### config.mk
export PLATFORM = ihp-sg13g2
export DESIGN_NAME = opti_mult_pipe
export DESIGN_NICKNAME = d
export VERILOG_FILES = /design/src/rtl/opti_mult_pipe.sv
export SDC_FILE = /design/constraint.sdc
export NUM_CORES = 1
export LEC_CHECK = 0
export BUFFER_PORTS_ARGS = -buffer_cell sg13g2_buf_2
export CAP_MARGIN = 10
export CORE_MARGIN = 20
export CORE_UTILIZATION = 32
export DETAILED_ROUTE_END_ITERATION = 16
export PLACE_DENSITY = 0.54
export SYNTH_ARGS = -nofsm -noshare
export SYNTH_HDL_FRONTEND = slang
export SYNTH_SLANG_ARGS = --single-unit
### constraint.sdc
create_clock -name clk -period 4.95 [get_ports clk]
set_clock_uncertainty 0.15 [all_clocks]
set_input_delay 0.495 -clock clk [delete_from_list [all_inputs] [get_ports clk]]
set_output_delay 0.495 -clock clk [all_outputs]
set_load 0.02 [all_outputs]
### src/rtl/opti_mult_pipe.sv
// Pipelined signed multiplier with optional round/shift scaling and saturating or wrapping narrowing.
// Every stage advances together under a single enable, so stalls ripple back to in_ready combinationally.
module opti_mult_pipe #(
  parameter int A_W    = 16,
  parameter int B_W    = 16,
  parameter int OUT_W  = 32,
  parameter int SHIFT  = 0,
  parameter int ROUND  = 0,
  parameter int SAT    = 1,
  parameter int STAGES = 2
) (
  input  logic               clk,
  input  logic               rst_n,
  input  logic               in_valid,
  output logic               in_ready,
  input  logic [A_W-1:0]     a,
  input  logic [B_W-1:0]     b,
  output logic               out_valid,
  input  logic               out_ready,
  output logic [OUT_W-1:0]   p,
  output logic               ovf,
  output logic               ovf_sticky,
  input  logic               clr,
  output logic               busy
);

  localparam int P_W      = A_W + B_W;
  localparam int SHIFT_M1 = (SHIFT > 0) ? SHIFT - 1 : 0;
  localparam logic signed [P_W:0] RND_ADD =
    ((ROUND != 0) && (SHIFT > 0)) ? ((P_W+1)'(1) << SHIFT_M1) : '0;
  // One guard bit above the product keeps the rounding add from overflowing.
  localparam logic signed [P_W:0] MAX_V = {{(P_W-OUT_W+2){1'b0}}, {(OUT_W-1){1'b1}}};
  localparam logic signed [P_W:0] MIN_V = {{(P_W-OUT_W+2){1'b1}}, {(OUT_W-1){1'b0}}};

  logic signed [P_W-1:0] prod;
  logic signed [P_W:0]   rounded;
  logic signed [P_W:0]   shifted;
  logic                  over;
  logic                  under;
  logic [OUT_W-1:0]      p_next;
  logic                  ovf_next;
  logic                  adv;

  logic [STAGES-1:0]     stg_valid;
  logic [STAGES-1:0]     stg_ovf;
  logic [OUT_W-1:0]      stg_p [STAGES];

  assign prod    = P_W'($signed(a)) * P_W'($signed(b));
  assign rounded = {prod[P_W-1], prod} + RND_ADD;
  assign shifted = rounded >>> SHIFT;
  assign over    = shifted > MAX_V;
  assign under   = shifted < MIN_V;

  always_comb begin
    p_next   = shifted[OUT_W-1:0];
    ovf_next = over | under;
    if (SAT != 0) begin
      if (over) begin
        p_next = MAX_V[OUT_W-1:0];
      end else if (under) begin
        p_next = MIN_V[OUT_W-1:0];
      end
    end
  end

  // Handshake: a transfer happens on a rising edge where valid & ready are both high;
  // the pipeline moves whenever the output slot is empty or being consumed.
  assign adv      = out_ready | ~out_valid;
  assign in_ready = adv;

  always_ff @(posedge clk) begin
    if (!rst_n) begin
      stg_valid  <= '0;
      stg_ovf    <= '0;
      ovf_sticky <= 1'b0;
      for (int i = 0; i < STAGES; i++) begin
        stg_p[i] <= '0;
      end
    end else begin
      if (adv) begin
        stg_valid[0] <= in_valid;
        stg_p[0]     <= p_next;
        stg_ovf[0]   <= ovf_next;
        for (int i = 1; i < STAGES; i++) begin
          stg_valid[i] <= stg_valid[i-1];
          stg_p[i]     <= stg_p[i-1];
          stg_ovf[i]   <= stg_ovf[i-1];
        end
      end
      if (clr) begin
        ovf_sticky <= 1'b0;
      end else if (out_valid && out_ready && ovf) begin
        ovf_sticky <= 1'b1;
      end
    end
  end

  assign out_valid = stg_valid[STAGES-1];
  assign p         = stg_p[STAGES-1];
  assign ovf       = stg_ovf[STAGES-1];
  assign busy      = |stg_valid;

endmodule

# ---- Word-level counts from Yosys, hierarchy flattened
# Memory sizes are Yosys's and may differ from the RTL's.
# Cells that the tools add are included.
dict set report word_totals {
  word_cells 25
  in_bits 37
  output_inout_bits 37
  mem_count 1
  mem_bits_rw 64
  reg_bits 5
}
# name depth width read_ports rd_clocked_by_memory_dff write_ports line
set mem_list {}
lappend mem_list {stg_p 2 32 2 0 2 46} ;# logic [OUT_W-1:0] stg_p [STAGES];
dict set report classes {
  muxes 8
  order_cmp 2
  n_reduce_logical 4
  n_mul 1
  n_bitwise 6
}
# operator count
set ops {}
lappend ops {{$mux 32} 4}
lappend ops {{$gt 32x32->1 const B} 1}
lappend ops {{$lt 32x32->1 const B} 1}
lappend ops {{$mul 16x16->32} 1}
lappend ops {{$mux 1} 4}
lappend ops {{$or 1x1->1} 4}
lappend ops {{$reduce_or 2->1} 2}
lappend ops {{$logic_and 1x1->1} 2}
lappend ops {{$not 1->1} 2}

# ---- Depth between registers and ports, before layout
# Gate-level depths: netlist (run 1).
dict set report depth {
  word_depth 6
  mapped_depth 37
}

# ---- Least setup slack after synthesis (run 1)
# No wires, ideal clock.
dict set report synth_path {
  path_type {input to register}
  startpoint {input port b[3]}
  endpoint {memory stg_p[0][31]}
  path_slack_ns 0.729
  t_arrival_ns 3.938
  t_required_ns 4.667
  stages 34
  n_path_buf 6
  setup_time_ns 0.133
  cell_sequence {buf_4 -> buf_8 -> buf_16 -> nand4_1 -> o21ai_1 -> buf_1 -> and2_1 -> buf_1 -> nor2_1 -> a21oi_1 -> xnor2_1 -> mux2_1 -> xor2_1 -> a221oi_1 -> nor3_1 -> o21ai_1 -> nand3_1 -> a21oi_2 -> o21ai_1 -> nand3_1 -> nand3_1 -> a221oi_1 -> nor4_2 -> o21ai_1 -> nand3_1 -> buf_2 -> a21o_1 -> a21o_1 -> a21o_1 -> a21oi_1 -> o21ai_1 -> o21ai_1 -> xnor2_1 -> a21oi_1}
}
# element line
set synth_rtl {}
lappend synth_rtl {{start: declaration} 17} ;# input logic [B_W-1:0] b,
lappend synth_rtl {{end: declaration} 46}

==> results of run 1 <==
layer usage:
metal / vias up / GRT usage, % / wire, microns
Metal5: - / 0 / 3
Metal2: 7627 / 15.2 / 31300
Metal1: 9139 / - / -
Metal3: 346 / 12.0 / 31500
Metal4: 3 / 0 / 2010
where the power goes:
part,switching (mW),internal (mW)
Sequential,0.0424,1.03
Clock,0.232,0.733
Combinational,4.45,3.46
Total,4.72,5.22
worst max-delay path: cells and delay by family:
family / cells / cell delay [ps]
compound gates: 13 / 1530
buf+inv: 4 / 440
simple gates: 6 / 770
xor+xnor: 8 / 1320
path summary, 6_finish.rpt:
kind | slack (ps) | cells past startpoint | to
setup / recovery | 330 | 31 | stg_p[0][29]
hold / removal | 140 | 2 | stg_p[0][45]
setup reg to reg | 3230 | 8 | stg_p[0][5]
hold reg to reg | 140 | 2 | stg_p[0][45]
what timing repair did:
action | in CTS | in global routing
resized for setup | 0 | 19
hold endpoints to repair | 0 | 0
setup buffers | 0 | 61
endpoints found under the setup margin | 0 | 4
hold buffers | 0 | 0
cells in the mapped netlist, drive strengths merged (16+ instances only):
| cell | n |
|---|---|
| nand3 | 45 |
| nand4 | 47 |
| xor2 | 111 |
| o21ai | 259 |
| nand2 | 531 |
| dfrbpq | 66 |
| xnor2 | 426 |
| mux2 | 16 |
| a22oi | 54 |
| a21o | 59 |
| nor3 | 40 |
| nor2b | 35 |
| a221oi | 18 |
| buf | 270 |
| nand2b | 59 |
| or2 | 57 |
| nor2 | 208 |
| and2 | 59 |
| inv | 77 |
| a21oi | 217 |
cell type report:
type	count	area (sq um)
clock buffers	25	1130
multi-input cells	2288	23400
clock inverters	2	10.9
tie cells	68	494
fillers	6375	61400
flip-flops and latches	66	3230
inverters	77	428
repair buffers	363	2990
per-stage QoR:
| step | setup slack (ps) | setup TNS, ps |
|---|---|---|
| 3_3_place_gp | 133 | 0 |
| 6_report | 327 | 0 |
| 4_1_cts | 270 | 0 |
| 5_1_grt | -80.3 | -168 |
| 3_5_place_dp | 21.1 | 0 |
| 2_1_floorplan | 729 | 0 |
registers in the layout, indices dropped and copies added (netlist names):
name	cells
stg_p	64
stg_valid	2
kinds of logic (layout without fill, tap and decap cells):
group | count (synthesis) | count (layout)
flops | 66 | 66
xor+xnor | 537 | 537
mux | 16 | 16
compound gates | 607 | 607
buf+inv | 347 | 467
simple gates | 1128 | 1128
other cells | 2 | 68
==> flow_summary_export.csv, run 1 <==
group,metric,value,unit
status,status,"finished, final reports clean",
cts,clkLatencyLatePin,230,ps
floorplan,start_util,32.6,%
pwr,totalPowerFinal,9.94,mW
final_layout,mostFrequentLayoutCells,"511 x nand2_1, 426 x xnor2_1, 259 x o21ai_1",
timing,hold_viol_final,0,
yosys,yosys_most_used_dff,"dfrbpq_1",
timing,final-max-slew-violation-count,0,
yosys,yosys_warnings,1,
cts,cts-buffers-inserted,25,
yosys,netlist.area_leader.share,20.4,%
placed_design,globalplace.congestion,0.481,
yosys,synth_compound_area_share,19.7,%
grt,groute.usage.overall,6.73,%
placed_design,dp_cells,2801,
timing,drv_fanout,0,
setup_path,crit_path_start_kind,"input port",
grt,wire_length_of_the_first_global_routing_pass,102000,microns
drt,antenna_violating_nets_post_route,0,
final_layout,layout.cells.most_common,"nand2_1",
setup_path,worst_setup_path_startpoint,"a[10]",
floorplan,rows,80,
timing,hold_worst_slack,139,ps
final_layout,layout.cell_area.non_filler,0.0317,sq mm
yosys,syn_avg_cell_area,11.2,sq um
cts,clockRootBuffer,"buf_16",
floorplan,fp.dieArea,0.121,sq mm
yosys,synth.ff_latch_count,66,
grt,pin_count_of_the_biggest_net_entering_global_routing,9,
drt,detail_route.wirelength,64800,microns
job,maxCapViolations,0,
drt,drt-initial-drc-count,690,
timing,setup_viol,0,
drt,wl_per_cell,22.4,microns
final_layout,final_core_utilization,34.0,%
final_layout,layout.cells.non_filler,2889,
cts,tritoncts,"built",
yosys,xor_and_xnor_area_share_after_synthesis,25.7,%
yosys,synth_comb_area_leader,"simple AND/OR/NAND/NOR gates",
grt,first_global_vias,16652,
drt,detail_route.drc_violations,0,
drt,vias_per_cell,5.92,
drt,routed-via-count,17115,
final_layout,synthToLayoutAreaGrowth,4.38,%
yosys,ys_seq_area_share,10.7,%
final_layout,fraction_of_final_layout_cells_with_drive_strength_greater_than_1,7.10,%
yosys,synth_simple_gate_area_share,30.5,%
final_layout,insertedDiodeCount,0,
cts,path_clk_slew,20,ps
yosys,synth.mux.area_fraction,0.957,%
placed_design,dp.final_hpwl,55100,microns
yosys,post_synthesis_instance_area,0.0303,sq mm
pwr,p_per_area,314,mW/mm^2
floorplan,floorplan_die_height,348,microns
yosys,syn_inst,2703,
floorplan,nWellTaps,0,
timing,max_freq,0.216,GHz
placed_design,detailed_place.area,0.0300,sq mm
cts,ctsLongestPathBuffers,3,
setup_path,worstSetupPathType,"input port to flop",
timing,period_share,93.4,%
yosys,netlist-cell-type-count,42,
timing,transition_time_of_the_tightest_slew_check_pin,531,ps
min_path,hold_path.startpoint,"stg_p[0][45]",
setup_path,critPathMostFrequentCell,"xnor2_1",
setup_path,timing.rr.start,"stg_valid[1]",
min_path,hp-class,"flop to flop",
pwr,p_leak,3940,nW
setup_path,worst_path_max_delay_cell,"xnor2_1",
floorplan,i_o_pin_total,74,
floorplan,floorplan.core_area,0.0930,sq mm
pwr,vdd_drop_max,20900,uV
yosys,ys_top_cells_by_area,"xnor2_1 20%, nand2_1 12%, dfrbpq_1 11%",
final_layout,fin_nets,2926,
setup_path,worst_ep_required_time,4900,ps
floorplan,fp.dieW,348,microns
timing,final.min_clock_period,4620,ps
setup_path,timing.critical_path.fanout_max,7,
cts,clock_sinks,66,
grt,gr-total-overflow,0,
cts,htree_levels,4,
placed_design,placement.io_buffers,70,
setup_path,critical_path.max_stage_delay,250,ps
setup_path,crit_arrival,4580,ps
timing,relSlewSlack,78.8,%
setup_path,endpoint_kind,"flop",
drt,dr.pass1.iters,4,
yosys,post-synth-top-area-cell,"xnor2_1",
grt,number_of_antenna_violations_at_the_first_check_in_global_routing,0,
(Power assumes the default switching activity.)
==> run 2, diff against run 1 <==
--- a/config.mk
+++ b/config.mk
@@ -10,7 +10,6 @@
 export CORE_MARGIN = 20
 export CORE_UTILIZATION = 32
 export DETAILED_ROUTE_END_ITERATION = 16
-export PLACE_DENSITY = 0.54
 export SYNTH_ARGS = -nofsm -noshare
 export SYNTH_HDL_FRONTEND = slang
 export SYNTH_SLANG_ARGS = --single-unit
==> run 2 against run 1 <==
Effect of this change:
- the flow now finishes with violations (fanout limit)
- core utilization is 0.66 points lower
- critical endpoint unchanged
- combinational power is 2.8% lower
- register-to-register slack worse by 110 ps
- die area stayed put
- setup slack better by 34 ps
==> flow_summary_export.csv, run 2 (synthesized netlist as in run 1, its figures left out) <==
group,metric,value,unit
setup_path,worstSetupPathType,"input port to flop",
job,maxCapViolations,0,
drt,wl_per_cell,21.0,microns
cts,clkLatencyLatePin,210,ps
placed_design,globalplace.congestion,0.481,
setup_path,timing.rr.end,"stg_p[0][2]",
pwr,internal_power_consumption,4.86,mW
setup_path,reg2reg_setup_slack,3120,ps
grt,wire_length_of_the_first_global_routing_pass,96100,microns
floorplan,fp.dieArea,0.121,sq mm
setup_path,worst_path_max_delay_cell,"a21o_1",
status,violations,"fanout limit",
floorplan,floorplan_die_height,348,microns
setup_path,worstSetupEndpoint,"stg_p[0][29]",
pwr,seqPwrFrac,11.3,%
final_layout,fraction_of_final_layout_cells_with_drive_strength_greater_than_1,6.08,%
setup_path,critPathTopFamily,"compound AO/OA/AOI/OAI gates",
timing,drv_fanout,1,
grt,gr-total-overflow,0,
setup_path,crit_path_start_kind,"input port",
setup_path,timing.rr.start,"stg_valid[1]",
placed_design,dp.final_hpwl,51400,microns
final_layout,insertedDiodeCount,0,
floorplan,i_o_pin_total,74,
cts,path_clk_slew,20,ps
timing,max_freq,0.218,GHz
timing,final-max-slew-violation-count,0,
floorplan,rows,80,
drt,detail_route.wirelength,60000,microns
setup_path,timing.critical_path.fanout_max,8,
pwr,power.share.combinational,81.3,%
final_layout,largest_register_ff_count,64,
pwr,p_leak,3970,nW
final_layout,layout.cells.non_filler,2861,
final_layout,fin_nets,2886,
grt,groute.usage.overall,6.34,%
cts,clock_sinks,66,
min_path,hp-class,"flop to flop",
drt,dr.pass1.iters,4,
final_layout,largest_registers,"stg_p: 64 flops, stg_valid: 2 flops",
pwr,vdd_drop_max,20000,uV
floorplan,start_util,32.6,%
setup_path,critical_path_cell_count,33,
timing,transition_time_of_the_tightest_slew_check_pin,465,ps
cts,ctsLongestPathBuffers,2,
drt,routed-via-count,16553,
floorplan,fp.dieW,348,microns
setup_path,ff2ff_path_depth,9,
pwr,switching_fraction_of_total_power,48.5,%
timing,period_share,92.7,%
timing,relSlewSlack,81.4,%
placed_design,placement.io_buffers,70,
final_layout,final_core_utilization,33.4,%
floorplan,nWellTaps,0,
drt,detail_route.drc_violations,0,
cts,clockRootBuffer,"buf_16",
final_layout,seq_area,0.00323,sq mm
drt,antenna_violating_nets_post_route,0,
setup_path,worst_setup_path_startpoint,"a[4]",
placed_design,dp_cells,2816,
status,status,"finished with violations",
grt,first_global_vias,16328,
setup_path,crit_arrival,4530,ps
floorplan,floorplan.core_area,0.0930,sq mm
cts,cts-buffers-inserted,17,
cts,tritoncts,"built",
drt,vias_per_cell,5.79,
final_layout,area_of_the_multi_input_gates,0.0234,sq mm
setup_path,critical_path.n_buffers_inverters,5,
drt,drt-initial-drc-count,636,
pwr,p_per_area,304,mW/mm^2
grt,pin_count_of_the_biggest_net_entering_global_routing,17,
grt,number_of_antenna_violations_at_the_first_check_in_global_routing,0,
timing,setup_viol,0,
pwr,p_switching,4.59,mW
min_path,hold_path.startpoint,"stg_p[0][48]",
final_layout,largest_register,"stg_p",
setup_path,critical_path.max_stage_delay,200,ps
final_layout,fill_cells,6434,
setup_path,endpoint_kind,"flop",
timing,hold_worst_slack,140,ps
final_layout,mostFrequentLayoutCells,"511 x nand2_1, 426 x xnor2_1, 259 x o21ai_1",
setup_path,critPathMostFrequentCell,"xnor2_1",
cts,htree_levels,4,
setup_path,worst_ep_required_time,4890,ps
timing,hold_viol_final,0,
final_layout,layout.cells.most_common,"nand2_1",
timing,final.min_clock_period,4590,ps
pwr,p_clk_share,7.4,%
final_layout,synthToLayoutAreaGrowth,2.35,%
-- run 2: power groups by stage --
stage          Clock (mW)  Combinational [mW]  Sequential (mW)
2_1_floorplan           0                6.49             1.06
3_3_place_gp            0                7.50             1.08
3_5_place_dp            0                7.59             1.08
4_1_cts             0.710                7.63             1.07
5_1_grt             0.734                8.65             1.08
6_report            0.700                7.68             1.07
-- run 2: how the worst min path moves through the flow --
stage | to | cells after the start
6_report | stg_p[0][48] | 2
5_1_grt | stg_p[0][51] | 2
4_1_cts | stg_p[0][37] | 2
3_5_place_dp | stg_p[0][37] | 2
3_3_place_gp | stg_p[0][53] | 2
2_1_floorplan | stg_p[0][32] | 2
-- run 2: stage by stage --
step	total power, mW	worst slack (ps)	instance area (sq um)	setup TNS [ps]
after global placement	8.58	176	30100	0
after floorplan	7.55	729	30800	0
final	9.45	361	31100	0
after CTS	9.41	192	30900	0
after detailed placement	8.67	-26.3	30100	-41.5
after global routing	10.5	-7.36	31100	-7.95
-- run 2: repair_timing --
| action | 4_1_cts | 5_1_grt |
|---|---|---|
| resized for setup | 0 | 8 |
| hold endpoints to repair | 0 | 0 |
| setup endpoints to repair | 0 | 6 |
| hold buffers | 0 | 0 |
| setup buffers | 0 | 14 |
-- run 2: cell type report --
type	count	share of cell area, %
flip-flops and latches	66	10.4
clock buffers	17	2.48
repair buffers	331	8.66
multi-input cells	2288	75.2
clock inverters	14	0.245
inverters	77	1.38
tie cells	68	1.59
-- run 2: worst reg2reg max path, delay by kind of cell, from the launching register on --
family                 cells  stage delay [ps]
buffers and inverters      5              960
and+or+nand+nor            3              330
DFF                        1              180
AOI/OAI and AO/OA          1               70
-- run 2: metal layers --
layer | part of all wire [%] | wire, microns | GRT usage [%]
Metal5 | 0 | 0 | 0
Metal4 | 2.3 | 1400 | 0
Metal3 | 50 | 30000 | 11.7
Metal2 | 48 | 28600 | 13.8
==> run 3, diff against run 2 <==
--- a/config.mk
+++ b/config.mk
@@ -9,6 +9,7 @@
 export CAP_MARGIN = 10
 export CORE_MARGIN = 20
 export CORE_UTILIZATION = 32
+export CTS_BUF_LIST = sg13g2_buf_8
 export DETAILED_ROUTE_END_ITERATION = 16
 export SYNTH_ARGS = -nofsm -noshare
 export SYNTH_HDL_FRONTEND = slang
==> run 3 against run 2 <==
Effect of this change:
- the flow still finishes with violations (fanout limit)
- core utilization fell by 0.42 points
- design area fell by 1.3%
- via count barely moved
- clock power fell by 41%
- register-to-register slack barely moved
- global-route usage barely moved
- power fell by 3.2%
- sequential share of layout area rose by 0.13 points
- combinational power barely moved
- first-iteration DRC count rose by 6.9%
==> flow_summary_export.csv, run 3 (synthesized netlist as in run 1, its figures left out) <==
group,metric,value,unit
status,status,"finished with violations",
setup_path,timing.critical_path.fanout_max,8,
timing,setup_viol,0,
final_layout,seq_area,0.00323,sq mm
timing,hold_viol_final,0,
pwr,seqPwrFrac,11.7,%
floorplan,nWellTaps,0,
floorplan,fp.dieW,348,microns
floorplan,fp.dieArea,0.121,sq mm
final_layout,layout.cell_area.non_filler,0.0307,sq mm
cts,tritoncts,"built",
pwr,p_leak,3980,nW
setup_path,timing.rr.end,"stg_p[0][2]",
grt,gr-total-overflow,0,
placed_design,detailed_place.area,0.0301,sq mm
final_layout,fraction_of_final_layout_cells_with_drive_strength_greater_than_1,5.98,%
pwr,p_clk_share,4.5,%
placed_design,dp.final_hpwl,51400,microns
timing,final-max-slew-violation-count,0,
pwr,power.share.combinational,83.8,%
drt,wl_per_cell,20.9,microns
timing,final.min_clock_period,4570,ps
cts,cts_hold_buf,0,
final_layout,insertedDiodeCount,0,
drt,detail_route.wirelength,59900,microns
timing,period_share,92.3,%
placed_design,globalplace.congestion,0.481,
floorplan,rows,80,
setup_path,worstSetupPathType,"input port to flop",
setup_path,endpoint_kind,"flop",
final_layout,fin_nets,2885,
min_path,hold_path.startpoint,"stg_p[0][48]",
drt,detail_route.drc_violations,0,
drt,routed-via-count,16549,
setup_path,ff2ff_path_depth,9,
setup_path,critPathMostFrequentCell,"a21oi_1",
setup_path,crit_path_start_kind,"input port",
pwr,vdd_drop_max,20100,uV
setup_path,worst_path_max_delay_cell,"nor3_1",
final_layout,layout.cells.most_common,"nand2_1",
final_layout,largest_register,"stg_p",
grt,pin_count_of_the_biggest_net_entering_global_routing,17,
min_path,hp-class,"flop to flop",
drt,antenna_violating_nets_post_route,0,
final_layout,largest_register_ff_count,64,
final_layout,largest_registers,"stg_p: 64 flops, stg_valid: 2 flops",
drt,drt-initial-drc-count,680,
timing,max_freq,0.219,GHz
grt,first_global_vias,16334,
cts,htree_levels,4,
final_layout,area_of_the_multi_input_gates,0.0233,sq mm
final_layout,mostFrequentLayoutCells,"511 x nand2_1, 426 x xnor2_1, 259 x o21ai_1",
job,maxCapViolations,0,
grt,number_of_antenna_violations_at_the_first_check_in_global_routing,0,
pwr,internal_power_consumption,4.60,mW
floorplan,floorplan.core_area,0.0930,sq mm
placed_design,dp_cells,2816,
status,violations,"fanout limit",
pwr,p_per_area,298,mW/mm^2
setup_path,timing.rr.start,"stg_valid[1]",
floorplan,i_o_pin_total,74,
cts,cts-buffers-inserted,17,
drt,dr.pass1.iters,4,
setup_path,critical_path.max_stage_delay,210,ps
floorplan,floorplan_die_height,348,microns
timing,relSlewSlack,81.7,%
drt,vias_per_cell,5.79,
setup_path,crit_arrival,4520,ps
setup_path,reg2reg_setup_slack,3120,ps
final_layout,layout.cells.non_filler,2860,
final_layout,fill_cells,6460,
cts,ctsLongestPathBuffers,2,
grt,wire_length_of_the_first_global_routing_pass,96100,microns
cts,clockRootBuffer,"buf_8",
cts,clkLatencyLatePin,220,ps
placed_design,placement.io_buffers,70,
timing,drv_fanout,1,
floorplan,start_util,32.6,%
final_layout,synthToLayoutAreaGrowth,1.05,%
min_path,holdPathStages,2,
min_path,min_delay_worst_endpoint,"stg_p[0][48]",
cts,clock_sinks,66,
pwr,switching_fraction_of_total_power,49.6,%
grt,groute.usage.overall,6.34,%
cts,path_clk_slew,30,ps
setup_path,worst_ep_required_time,4900,ps
pwr,p_switching,4.54,mW
timing,transition_time_of_the_tightest_slew_check_pin,460,ps
[run 3: how the worst max path moves through the flow]
| stage | startpoint | endpoint | cells after the start |
|---|---|---|---|
| detailed placement | a[4] | stg_p[0][30] | 32 |
| global placement | a[6] | stg_p[0][30] | 30 |
| CTS | a[4] | stg_p[0][30] | 32 |
| global route | a[4] | stg_p[0][31] | 33 |
| floorplan | b[3] | stg_p[0][31] | 34 |
| finish | a[4] | stg_p[0][29] | 33 |
[run 3: layout make-up]
cell class,instances,area share (%)
Multi-Input combinational cell,2288,76.1
Sequential cell,66,10.5
Inverter,77,1.40
Tie cell,68,1.61
Timing Repair Buffer,330,8.75
Clock inverter,14,0.249
Clock buffer,17,1.31
[run 3: layer usage]
layer | GRT usage (%) | vias up | routed length, microns
Metal5 | 0 | - | 0
Metal3 | 11.7 | 233 | 30000
Metal2 | 13.8 | 7270 | 28600
Metal4 | 0 | 0 | 1270
Metal1 | - | 9046 | -
[run 3: critical path, delay by kind of cell]
kind	cells	cell delay [ps]
AO/OA/AOI/OAI	15	1670
XOR/XNOR	6	930
AND/OR/NAND/NOR	7	820
buffers and inverters	5	610
[run 3: timing repair]
item,CTS,global route
resized for setup,0,5
setup buffers,0,13
setup endpoints to repair,0,6
[run 3: stage by stage]
step | hold WS [ps] | util [%] | setup slack [ps] | total power, mW | setup TNS [ps]
6_report | 142 | 33.0 | 379 | 9.15 | 0
5_1_grt | 155 | 33.0 | -8.20 | 10.2 | -8.20
4_1_cts | 146 | 32.8 | 201 | 9.12 | 0
3_5_place_dp | 137 | 32.3 | -26.3 | 8.67 | -41.5
3_3_place_gp | 133 | 32.3 | 176 | 8.58 | 0
2_1_floorplan | 121 | - | 729 | 7.55 | 0
[run 3: power by group through the flow]
stage / Clock, mW / Sequential, mW / Combinational, mW
6_report: 0.416 / 1.07 / 7.66
5_1_grt: 0.450 / 1.08 / 8.64
4_1_cts: 0.424 / 1.07 / 7.63
3_5_place_dp: 0 / 1.08 / 7.59
3_3_place_gp: 0 / 1.08 / 7.50
2_1_floorplan: 0 / 1.06 / 6.49
